==> src/rtl/lsu_pkg.sv <==
// Shared definitions for the load/store unit: RV32I width encodings, FSM
// states and fault-decode helpers.
package lsu_pkg;

  localparam logic [2:0] F3_B  = 3'b000;
  localparam logic [2:0] F3_H  = 3'b001;
  localparam logic [2:0] F3_W  = 3'b010;
  localparam logic [2:0] F3_BU = 3'b100;
  localparam logic [2:0] F3_HU = 3'b101;

  typedef enum logic [1:0] {
    S_IDLE   = 2'd0,
    S_ACCESS = 2'd1,
    S_WAIT   = 2'd2,
    S_RESP   = 2'd3
  } lsu_state_t;

  function automatic logic is_misaligned(input logic [2:0] funct3, input logic [1:0] addr_lo);
    case (funct3)
      F3_H, F3_HU: return addr_lo[0];
      F3_W:        return addr_lo != 2'b00;
      default:     return 1'b0;
    endcase
  endfunction

  // Unsigned widths only exist for loads; 011/110/111 are never legal.
  function automatic logic is_illegal(input logic [2:0] funct3, input logic store);
    case (funct3)
      F3_B, F3_H, F3_W: return 1'b0;
      F3_BU, F3_HU:     return store;
      default:          return 1'b1;
    endcase
  endfunction

endpackage

==> src/rtl/lsu_load_align.sv <==
// Selects the addressed byte/halfword of a memory word and sign- or
// zero-extends it to a full register value.
module lsu_load_align
  import lsu_pkg::*;
#(
  parameter int XLEN = 32
) (
  input  logic [XLEN-1:0] rdata,
  input  logic [2:0]      funct3,
  input  logic [1:0]      addr_lo,
  output logic [XLEN-1:0] data
);

  logic [7:0]  byte_sel;
  logic [15:0] half_sel;

  always_comb begin
    byte_sel = rdata[{addr_lo, 3'b000} +: 8];
    half_sel = addr_lo[1] ? rdata[31:16] : rdata[15:0];
    case (funct3)
      F3_B:    data = {{(XLEN-8){byte_sel[7]}}, byte_sel};
      F3_H:    data = {{(XLEN-16){half_sel[15]}}, half_sel};
      F3_W:    data = rdata;
      F3_BU:   data = {{(XLEN-8){1'b0}}, byte_sel};
      F3_HU:   data = {{(XLEN-16){1'b0}}, half_sel};
      default: data = '0;
    endcase
  end

endmodule

==> src/rtl/load_store_unit.sv <==
// Memory-access stage: one request per handshake, word-addressed memory with
// byte enables, aligned/extended load data and fault flags for bad accesses.
module load_store_unit
  import lsu_pkg::*;
#(
  parameter int XLEN   = 32,
  parameter int ADDR_W = 32
) (
  input  logic              clk,
  input  logic              reset,
  input  logic              req_valid,
  output logic              req_ready,
  input  logic              req_store,
  input  logic [2:0]        req_funct3,
  input  logic [ADDR_W-1:0] req_addr,
  input  logic [XLEN-1:0]   req_wdata,
  output logic              resp_valid,
  input  logic              resp_ready,
  output logic [XLEN-1:0]   resp_rdata,
  output logic              resp_misalign,
  output logic              resp_illegal,
  output logic [ADDR_W-1:0] mem_addr,
  output logic              mem_re,
  output logic              mem_we,
  output logic [3:0]        mem_be,
  output logic [XLEN-1:0]   mem_wdata,
  input  logic [XLEN-1:0]   mem_rdata
);

  lsu_state_t        state_q, state_d;
  logic [ADDR_W-1:0] addr_q, addr_d;
  logic [2:0]        funct3_q, funct3_d;
  logic              store_q, store_d;
  logic [XLEN-1:0]   wdata_q, wdata_d;
  logic [3:0]        be_q, be_d;
  logic [XLEN-1:0]   rdata_q, rdata_d;
  logic              misalign_q, misalign_d;
  logic              illegal_q, illegal_d;

  logic              req_ill, req_mis;
  logic [3:0]        lane_be;
  logic [XLEN-1:0]   lane_wdata;
  logic [XLEN-1:0]   load_data;

  lsu_load_align #(.XLEN(XLEN)) u_align (
    .rdata   (mem_rdata),
    .funct3  (funct3_q),
    .addr_lo (addr_q[1:0]),
    .data    (load_data)
  );

  // Store data is replicated across every lane the width could occupy so the
  // byte enables alone pick the written bytes.
  always_comb begin
    lane_be    = 4'b1111;
    lane_wdata = req_wdata;
    case (req_funct3)
      F3_B: begin
        lane_be    = 4'b0001 << req_addr[1:0];
        lane_wdata = {4{req_wdata[7:0]}};
      end
      F3_H: begin
        lane_be    = 4'b0011 << {req_addr[1], 1'b0};
        lane_wdata = {2{req_wdata[15:0]}};
      end
      default: ;
    endcase
  end

  always_comb begin
    req_ill = is_illegal(req_funct3, req_store);
    req_mis = !req_ill && is_misaligned(req_funct3, req_addr[1:0]);
  end

  always_comb begin
    state_d    = state_q;
    addr_d     = addr_q;
    funct3_d   = funct3_q;
    store_d    = store_q;
    wdata_d    = wdata_q;
    be_d       = be_q;
    rdata_d    = rdata_q;
    misalign_d = misalign_q;
    illegal_d  = illegal_q;
    case (state_q)
      S_IDLE: begin
        if (req_valid) begin
          addr_d     = req_addr;
          funct3_d   = req_funct3;
          store_d    = req_store;
          wdata_d    = (req_store && !req_ill && !req_mis) ? lane_wdata : '0;
          be_d       = (req_store && !req_ill && !req_mis) ? lane_be : 4'b0000;
          rdata_d    = '0;
          misalign_d = req_mis;
          illegal_d  = req_ill;
          state_d    = (req_ill || req_mis) ? S_RESP : S_ACCESS;
        end
      end
      S_ACCESS: state_d = store_q ? S_RESP : S_WAIT;
      S_WAIT: begin
        rdata_d = load_data;
        state_d = S_RESP;
      end
      S_RESP: if (resp_ready) state_d = S_IDLE;
      default: state_d = S_IDLE;
    endcase
  end

  always_ff @(posedge clk or negedge reset) begin
    if (!reset) begin
      state_q    <= S_IDLE;
      addr_q     <= '0;
      funct3_q   <= '0;
      store_q    <= 1'b0;
      wdata_q    <= '0;
      be_q       <= '0;
      rdata_q    <= '0;
      misalign_q <= 1'b0;
      illegal_q  <= 1'b0;
    end else begin
      state_q    <= state_d;
      addr_q     <= addr_d;
      funct3_q   <= funct3_d;
      store_q    <= store_d;
      wdata_q    <= wdata_d;
      be_q       <= be_d;
      rdata_q    <= rdata_d;
      misalign_q <= misalign_d;
      illegal_q  <= illegal_d;
    end
  end

  always_comb begin
    req_ready     = (state_q == S_IDLE);
    resp_valid    = (state_q == S_RESP);
    resp_rdata    = rdata_q;
    resp_misalign = misalign_q;
    resp_illegal  = illegal_q;
    mem_addr      = {addr_q[ADDR_W-1:2], 2'b00};
    mem_re        = (state_q == S_ACCESS) && !store_q;
    mem_we        = (state_q == S_ACCESS) && store_q;
    mem_be        = be_q;
    mem_wdata     = wdata_q;
  end

endmodule
==> config.mk <==
export PLATFORM = ihp-sg13g2
export DESIGN_NAME = load_store_unit
export DESIGN_NICKNAME = d
export VERILOG_FILES = /design/src/rtl/lsu_pkg.sv /design/src/rtl/lsu_load_align.sv /design/src/rtl/load_store_unit.sv
export SDC_FILE = /design/constraint.sdc
export NUM_CORES = 1
export LEC_CHECK = 0
export BUFFER_PORTS_ARGS = -buffer_cell sg13g2_buf_2
export CAP_MARGIN = 10
export CORE_MARGIN = 20
export CORE_UTILIZATION = 45
export CTS_CLUSTER_DIAMETER = 100
export CTS_CLUSTER_SIZE = 5
export DETAILED_ROUTE_END_ITERATION = 7
export PLACE_DENSITY = 0.83
export RECOVER_POWER = 50
export SLEW_MARGIN = 20
export SYNTH_ARGS = -nofsm -noshare
export SYNTH_HDL_FRONTEND = slang
export SYNTH_HIERARCHICAL = 1
export SYNTH_SLANG_ARGS = --single-unit
==> constraint.sdc <==
create_clock -name clk -period 1.4 [get_ports clk]
set_input_delay 0.42 -clock clk [delete_from_list [all_inputs] [get_ports clk]]
set_output_delay 0.42 -clock clk [all_outputs]
set_load 0.005 [all_outputs]
==> run_results.csv, run 1 <==
group,metric,value,unit
clock_tree,cts_setup_buffers,0,
synth,synth-seq-area-share,0.533,
sta,layout_setup_ws,0.110,ns
sta,fin_skew,0.00979,ns
synth,synth_comb_area_leader,"multiplexers",
clock_tree,clock-sinks,108,
place,pre_cts_ws,0.00777,ns
synth,synthMuxAreaShare,0.132,
power,p_per_area,963,nW/um^2
sta,fmax,775,MHz
sta,period_minus_slack,1.29,ns
sta,period_share,0.921,
floorplanning,fp.dieW,189,um
detailed_routing,detail-route-antenna-nets,0,
floorplanning,core_area,21300,um^2
synth,syn_inst,554,
final_layout,antennaDiodeCount,0,
detailed_routing,wl_per_cell,30.2,um
sta,max-slew-margin-rel,0.863,
power,power_leakage,643,nW
detailed_routing,route.detailed.drc,0,
final_layout,multi_input_area,3600,um^2
setup_path,start_kind,"register",
final_layout,final_cell_mix,"buf_2, buf_1, dfrbpq_1",
synth,synth.distinct_cells,31,
setup_path,cpPeakStageDelay,0.20,ns
global_routing,grt_pass1_wl,35.7,mm
setup_path,crit_path_cell_trace,"inv_1, nor3_1, buf_2",
global_routing,antenna_found_initial,0,
clock_tree,htree_levels,4,
final_layout,final_common_cell,"buf_2",
synth,netlist_area,9930,um^2
final_layout,final-seq-area,5290,um^2
floorplanning,nWellTaps,0,
global_routing,grt.overflow.total,0,
status,status,"finished with violations",
final_layout,drive_above_1_share,0.239,
clock_tree,clk_pin_slew,0.03,ns
detailed_routing,vias_per_cell,5.83,
job,max_cap_viol_count,0,
min_path,min_path_type,"register to register",
sta,setup_violations,0,
detailed_routing,dr.first_iter.drc_count,223,
sta,fin_hold_ws,0.280,ns
floorplanning,std_cell_rows,38,
global_routing,grt_pass1_vias,4914,
place,port_buffers,207,
final_layout,fillers,1127,
synth,synth_xor_area_frac,0,
floorplanning,dieArea,35500,um^2
sta,final_hold_viol_count,0,
setup_path,cp_data_required_time,0.98,ns
final_layout,area_delta_synth_final,24.8,%
status,violations,"max-fanout violations",
place,gp_congestion,0.606,
synth,synth_compound_area_frac,0.123,
floorplanning,die_h,189,um
floorplanning,initial_core_util,0.466,
clock_tree,root_buffer,"buf_8",
final_layout,final_util,0.582,
sta,fin_tns_setup,0,ns
detailed_routing,first_pass_iters,4,
place,hpwl,19.7,mm
clock_tree,clkLatencyLatePin,0.29,ns
detailed_routing,wl_metal2,11.9,mm
setup_path,path_buf_inv,2,
setup_path,path_delay_family,"flip-flops",
clock_tree,cts_buffer_depth,2,
detailed_routing,top_layer,"Metal4",
global_routing,grt_max_degree,17,
setup_path,critPathMaxFanout,4,
global_routing,grt_usage,0.0888,
synth,ys_seq_elements,108,
synth,synth_simple_gate_area_share,0.108,
detailed_routing,wl_metal4,449,um
floorplanning,ios,210,
setup_path,crit_type,"register to primary output",
clock_tree,cts_tree,"done",
detailed_routing,dr_total_vias,4634,
sta,drv_slew,0,
power,ir_worst_vdd,24800,uV
final_layout,nets,897,
sta,tightest_slew,0.345,ns
synth,yosysWarnings,4,
setup_path,crit_path_end_kind,"primary output",
clock_tree,cts_buffers,17,
setup_path,cpMaxStageDelayCell,"dfrbpq_1",
sta,rsz0062_at_grt,"false",
detailed_routing,totalWireLength,24.0,mm
setup_path,crit_arrival,0.87,ns
detailed_routing,routed-wl-metal3,11.7,mm
synth,syn_avg_cell_area,17.9,um^2
sta,drv_fanout,1,
## cell families after synthesis
group | after synthesis
muxes | 71
DFF | 108
other | 1
buffers and inverters | 126
and+or+nand+nor | 127
AOI/OAI and AO/OA | 121
## power by group
group          total [mW]  internal [mW]  switching, mW
Combinational        3.14           1.53           1.61
Sequential           6.19           5.77          0.417
Clock                2.60           1.72          0.883
## layer usage
metal | GRT usage | vias to the layer above
Metal1 | - | 2407
Metal2 | 0.206 | 2147
Metal3 | 0.154 | 80
Metal4 | 0.000374 | 0
Metal5 | 0 | -
## tightest hold or removal path: stages (launching register included)
cell and delay (ns):
dfrbpq_1 0.17, nand2_1 0.04, o21ai_1 0.04
## sequential cells by signal (all words and copies together) (netlist names)
register and count:
resp_illegal 1, mem_wdata 32, state_q 2, mem_be 4, addr_q 32, store_q 1
funct3_q 3, resp_misalign 1, resp_rdata 32
## repair_timing
item	4_1_cts	5_1_grt
setup endpoints to repair	0	1
hold buffers	0	0
resized for setup	0	1
endpoints found under the hold margin	0	0
## Yosys cell counts, drive strengths merged
master | number | area (um^2)
dfrbpq | 108 | 5290
mux2 | 70 | 1270
buf | 68 | 715
nand2 | 66 | 486
inv | 58 | 316
o21ai | 52 | 472
a22oi | 48 | 521
nor2 | 24 | 181
a21oi | 11 | 99.8
a21o | 10 | 127
nor2b | 10 | 94.3
nor4 | 8 | 98.0
nor3 | 6 | 68.9
nand2b | 3 | 27.2
and2 | 2 | 18.1
nand3 | 2 | 18.1
nand3b | 2 | 25.4
or4 | 2 | 29.0
and3 | 1 | 12.7
mux4 | 1 | 38.1
or2 | 1 | 9.07
tielo | 1 | 7.26
## metrics by stage
stage	instance area, um^2	total power [mW]	cells
after global placement	11700	9.38	774
after global routing	12400	12.5	795
after detailed placement	11700	9.47	774
after CTS	12500	12.1	795
final	12400	11.9	795
after floorplan	9930	8.11	555
## final timing paths
kind                         startpoint             end  slack [ns]  cells past startpoint
max                          state_q[0]          mem_re        0.11                      3
min                        mem_wdata[1]    mem_wdata[1]        0.28                      2
max reg2reg                  state_q[1]      addr_q[26]        0.15                      5
min reg2reg                mem_wdata[1]    mem_wdata[1]        0.28                      2
max in group asynchronous         reset  resp_rdata[15]        0.34                      3
min in group asynchronous         reset   mem_wdata[25]        0.60                      2
## area by class of cell
cell class                      count  area share
Sequential cell                   108       0.427
Multi-Input combinational cell    319       0.291
Timing Repair Buffer              287       0.193
Clock buffer                       17      0.0605
Inverter                           58      0.0255
Clock inverter                      4     0.00176
Tie cell                            2     0.00117
No activity file was read; power rests on OpenSTA's default activity.
==> run 2: changes to the inputs <==
- HOLD_SLACK_MARGIN: not set -> 0.12
- PLACE_DENSITY: 0.83 -> 0.73
==> run_results.csv, run 2 (same netlist as run 1, synthesis figures left out) <==
group,metric,value,unit
detailed_routing,totalWireLength,23.5,mm
final_layout,layout.cells.non_filler,792,
clock_tree,hold_buffers,0,
clock_tree,clock-sinks,108,
floorplanning,ios,210,
setup_path,cpMaxStageDelayCell,"dfrbpq_1",
status,violations,"max-fanout violations",
sta,period_minus_slack,1.26,ns
clock_tree,cts_buffer_depth,2,
detailed_routing,detail-route-antenna-nets,0,
detailed_routing,vias_per_cell,5.78,
setup_path,crit_path_cell_trace,"inv_1, nor3_1, buf_2",
sta,setup_violations,0,
detailed_routing,wl_per_cell,29.7,um
detailed_routing,wl_metal4,478,um
floorplanning,initial_core_util,0.466,
status,status,"finished with violations",
sta,final_hold_viol_count,0,
final_layout,final_cell_mix,"buf_2, dfrbpq_1, buf_1",
sta,max-slew-margin-rel,0.861,
clock_tree,cts_resized,0,
sta,drv_slew,0,
detailed_routing,dr.first_iter.drc_count,187,
clock_tree,cts_tree,"done",
place,gp_congestion,0.599,
sta,fin_skew,0.00842,ns
place,hpwl,19.7,mm
final_layout,final_common_cell,"buf_2",
clock_tree,clkLatencyLatePin,0.30,ns
setup_path,crit_arrival,0.84,ns
clock_tree,cts_setup_buffers,0,
place,port_buffers,207,
sta,rsz0062_at_grt,"false",
global_routing,grt_usage,0.0872,
setup_path,cp_data_required_time,0.98,ns
clock_tree,root_buffer,"buf_8",
setup_path,start_kind,"register",
sta,drv_fanout,1,
final_layout,nets,894,
final_layout,drive_above_1_share,0.253,
detailed_routing,wl_metal2,11.9,mm
detailed_routing,first_pass_iters,5,
clock_tree,clk_pin_slew,0.03,ns
power,p_per_area,957,nW/um^2
floorplanning,dieArea,35500,um^2
setup_path,crit_type,"register to primary output",
floorplanning,die_h,189,um
clock_tree,cts_buffers,17,
final_layout,area_delta_synth_final,25.5,%
power,ir_worst_vdd,15700,uV
global_routing,grt_pass1_vias,4868,
power,power_leakage,636,nW
detailed_routing,routed-wl-metal3,11.2,mm
global_routing,grt.overflow.total,0,
setup_path,crit_path_end_kind,"primary output",
global_routing,grt_pass1_wl,35.0,mm
floorplanning,core_area,21300,um^2
final_layout,antennaDiodeCount,0,
global_routing,grt_max_degree,17,
global_routing,antenna_found_initial,0,
floorplanning,std_cell_rows,38,
detailed_routing,route.detailed.drc,0,
detailed_routing,dr_total_vias,4578,
floorplanning,fp.dieW,189,um
clock_tree,htree_levels,4,
setup_path,critPathMaxFanout,4,
sta,period_share,0.898,
min_path,min_path_type,"primary input to register",
setup_path,cpPeakStageDelay,0.20,ns
job,max_cap_viol_count,0,
sta,tightest_slew,0.348,ns
sta,fin_tns_setup,0,ns
floorplanning,nWellTaps,0,
sta,fmax,795,MHz
place,dp.cells,771,
-- run 2: worst max-delay path, delay by kind of cell, from the launching register on --
family | cells | cell delay, ns
flops | 1 | 0.20
buf+inv | 2 | 0.19
simple gates | 1 | 0.15
-- run 2: layout make-up --
cell class	instances	area, um^2
inverter	58	316
sequential	108	5290
multi-input combinational	319	3590
clock inverter	4	21.8
tie	2	14.5
timing repair buffer	284	2470
clock buffer	17	749
fill	1137	8850
-- run 2: per-layer routing --
metal   GRT usage  vias to the layer above  share of wire
Metal5          0                        -              0
Metal4   0.000374                        0          0.020
Metal3      0.148                       94           0.48
Metal2      0.208                     2074           0.50
Metal1          -                     2410              -
-- run 2: final timing paths --
kind / from / end / slack (ns) / depth (start not counted)
worst max-delay path: state_q[0] / mem_we / 0.14 / 3
worst min-delay path: resp_ready / state_q[1] / 0.27 / 2
min in group asynchronous: reset / resp_rdata[31] / 0.61 / 2
worst max register to register: addr_q[1] / resp_rdata[22] / 0.20 / 7
worst min register to register: mem_wdata[5] / mem_wdata[5] / 0.28 / 2
max in group asynchronous: reset / resp_rdata[6] / 0.49 / 3
-- run 2: through the flow --
stage	hold slack [ns]	setup slack (ns)	total power, mW	util	instance area, um^2
6_report	0.268	0.143	11.9	0.585	12500
4_1_cts	0.245	0.104	12.1	0.590	12600
3_3_place_gp	0.275	0.0546	9.40	0.554	11800
3_5_place_dp	0.277	0.0241	9.52	0.554	11800
5_1_grt	0.243	0.0610	12.5	0.585	12500
2_1_floorplan	0.270	0.207	8.11	-	9930
-- run 2: report_power, final --
group          switching [mW]  internal, mW
clock network           0.859          1.72
logic                    1.59          1.57
registers               0.411          5.77
total                    2.87          9.06
==> run 3: changes to the inputs <==
- SYNTH_HIERARCHICAL: 1 -> not set
==> run_results.csv, run 3 <==
group,metric,value,unit
place,port_buffers,207,
final_layout,fillers,1131,
final_layout,drive_above_1_share,0.297,
setup_path,r2r_cells,5,
clock_tree,cts_buffer_depth,2,
place,hpwl,19.8,mm
power,power,11.8,mW
detailed_routing,detail-route-antenna-nets,0,
final_layout,area_delta_synth_final,23.5,%
clock_tree,htree_levels,4,
setup_path,startpoint,"addr_q[1]",
global_routing,antenna_found_initial,0,
sta,drv_slew,0,
sta,fmax,763,MHz
place,gp_congestion,0.605,
min_path,min_path_type,"register to register",
synth,yosysWarnings,1,
sta,max-slew-margin-rel,0.905,
synth,synth.most_common_cell,"dfrbpq_1",
floorplanning,std_cell_rows,38,
synth,synth_common_cells,"dfrbpq_1, nand2_1, mux2_1",
setup_path,path_buf_inv,2,
setup_path,path_depth,5,
floorplanning,fp.dieW,189,um
floorplanning,die_h,189,um
status,status,"finished with violations",
detailed_routing,wl_per_cell,31.4,um
final_layout,final_common_cell,"buf_2",
global_routing,grt_usage,0.0870,
detailed_routing,totalWireLength,23.7,mm
final_layout,nets,857,
place,dp.cells,734,
detailed_routing,route.detailed.drc,0,
setup_path,cp-endpoint,"resp_rdata[1]",
power,p_per_area,949,nW/um^2
setup_path,timing.rr.end,"resp_rdata[1]",
setup_path,reg2reg_from,"addr_q[1]",
floorplanning,nWellTaps,0,
floorplanning,core_area,21400,um^2
global_routing,grt_max_degree,17,
synth,synth_top_flop_cell,"dfrbpq_1",
synth,syn_avg_cell_area,19.2,um^2
sta,rsz0062_at_grt,"false",
power,ir_worst_vdd,11200,uV
synth,synth.distinct_cells,30,
detailed_routing,dr.first_iter.drc_count,168,
setup_path,cpPeakStageDelay,0.29,ns
detailed_routing,wl_metal4,344,um
detailed_routing,dr_total_vias,4466,
global_routing,grt_pass1_wl,35.2,mm
clock_tree,cts_resized,0,
clock_tree,hold_buffers,0,
clock_tree,cts_tree,"done",
status,violations,"max-fanout violations",
clock_tree,clkLatencyLatePin,0.30,ns
global_routing,grt_pass1_vias,4885,
final_layout,final_cell_mix,"buf_2, dfrbpq_1, buf_1",
detailed_routing,first_pass_iters,4,
synth,synth_area_leaders,"dfrbpq_1, mux2_1, nand2_1, o21ai_1, buf_1",
detailed_routing,vias_per_cell,5.92,
job,max_cap_viol_count,0,
synth,ys_seq_elements,108,
sta,period_share,0.937,
power,power_leakage,650,nW
setup_path,cpMaxStageDelayCell,"dfrbpq_1",
final_layout,antennaDiodeCount,0,
sta,layout_setup_ws,0.0885,ns
synth,syn_inst,522,
sta,tightest_slew,0.239,ns
synth,synth-seq-area-share,0.527,
clock_tree,cts_setup_buffers,0,
sta,fin_skew,0.0109,ns
clock_tree,cts_buffers,17,
setup_path,r2r_slack,0.09,ns
place,pre_cts_ws,-0.107,ns
floorplanning,ios,210,
clock_tree,root_buffer,"buf_8",
setup_path,crit_type,"register to register",
clock_tree,clk_pin_slew,0.03,ns
clock_tree,clock-sinks,108,
setup_path,path_delay_family,"buffers and inverters",
setup_path,crit_path_end_kind,"register",
setup_path,cp_data_required_time,1.56,ns
sta,final_hold_viol_count,0,
final_layout,layout.cells.non_filler,755,
global_routing,grt.overflow.total,0,
sta,setup_violations,0,
synth,synth_top_area_frac,0.527,
floorplanning,dieArea,35800,um^2
setup_path,critPathMaxFanout,7,
detailed_routing,wl_metal2,11.7,mm
setup_path,crit_arrival,1.47,ns
setup_path,crit_path_cell_trace,"buf_1, inv_1, nor3_2, a221oi_1, o21ai_1",
sta,period_minus_slack,1.31,ns
floorplanning,initial_core_util,0.469,
detailed_routing,routed-wl-metal3,11.6,mm
sta,drv_fanout,1,
setup_path,start_kind,"register",
synth,netlist_area,10000,um^2
final_layout,final_util,0.580,
synth,yosys.area.top_type,"dfrbpq_1",
## run 3: report_power, final
part	switching (mW)	internal, mW
clock	0.870	1.72
sequential	0.440	5.81
combinational	1.41	1.51
total	2.72	9.04
## run 3: worst min-delay path by stage
stage / from / slack [ns] / depth (start not counted) / end
finish: mem_wdata[22] / 0.28 / 2 / mem_wdata[22]
global placement: mem_wdata[21] / 0.27 / 2 / mem_wdata[21]
detailed placement: mem_wdata[22] / 0.28 / 2 / mem_wdata[22]
CTS: resp_ready / 0.26 / 2 / state_q[1]
global route: req_addr[15] / 0.24 / 2 / addr_q[15]
floorplan: mem_wdata[0] / 0.27 / 2 / mem_wdata[0]
## run 3: per-layer routing
metal   GRT usage  part of all wire
Metal3      0.153              0.49
Metal2      0.200              0.49
Metal5          0                 0
Metal4          0             0.015
## run 3: cell families after synthesis
kind of cell    Yosys count  synth area share
compound gates          118             0.126
buf+inv                  81            0.0960
flops                   108             0.527
mux                      62             0.112
other cells               1          0.000724
simple gates            152             0.137
## run 3: worst min-delay path: cells and delay by family (launching register included)
family | cells | cell delay, ns
AO/OA/AOI/OAI | 1 | 0.04
flip-flops | 1 | 0.17
AND/OR/NAND/NOR | 1 | 0.04
## run 3: final cells by class
type,instances,area [um^2],share of cell area
Inverter,6,38.1,0.00308
Tie cell,2,14.5,0.00117
Multi-Input combinational cell,332,3780,0.305
Clock inverter,4,21.8,0.00176
Timing Repair Buffer,286,2500,0.202
Sequential cell,108,5290,0.427
Clock buffer,17,749,0.0605
## run 3: through the flow
step / setup TNS (ns) / cell area [um^2] / hold slack [ns]
after floorplan: 0 / 10000 / 0.270
after global placement: 0 / 11700 / 0.275
final: 0 / 12400 / 0.282
after detailed placement: -0.744 / 11700 / 0.278
after global routing: 0 / 12400 / 0.236
after CTS: 0 / 12500 / 0.261
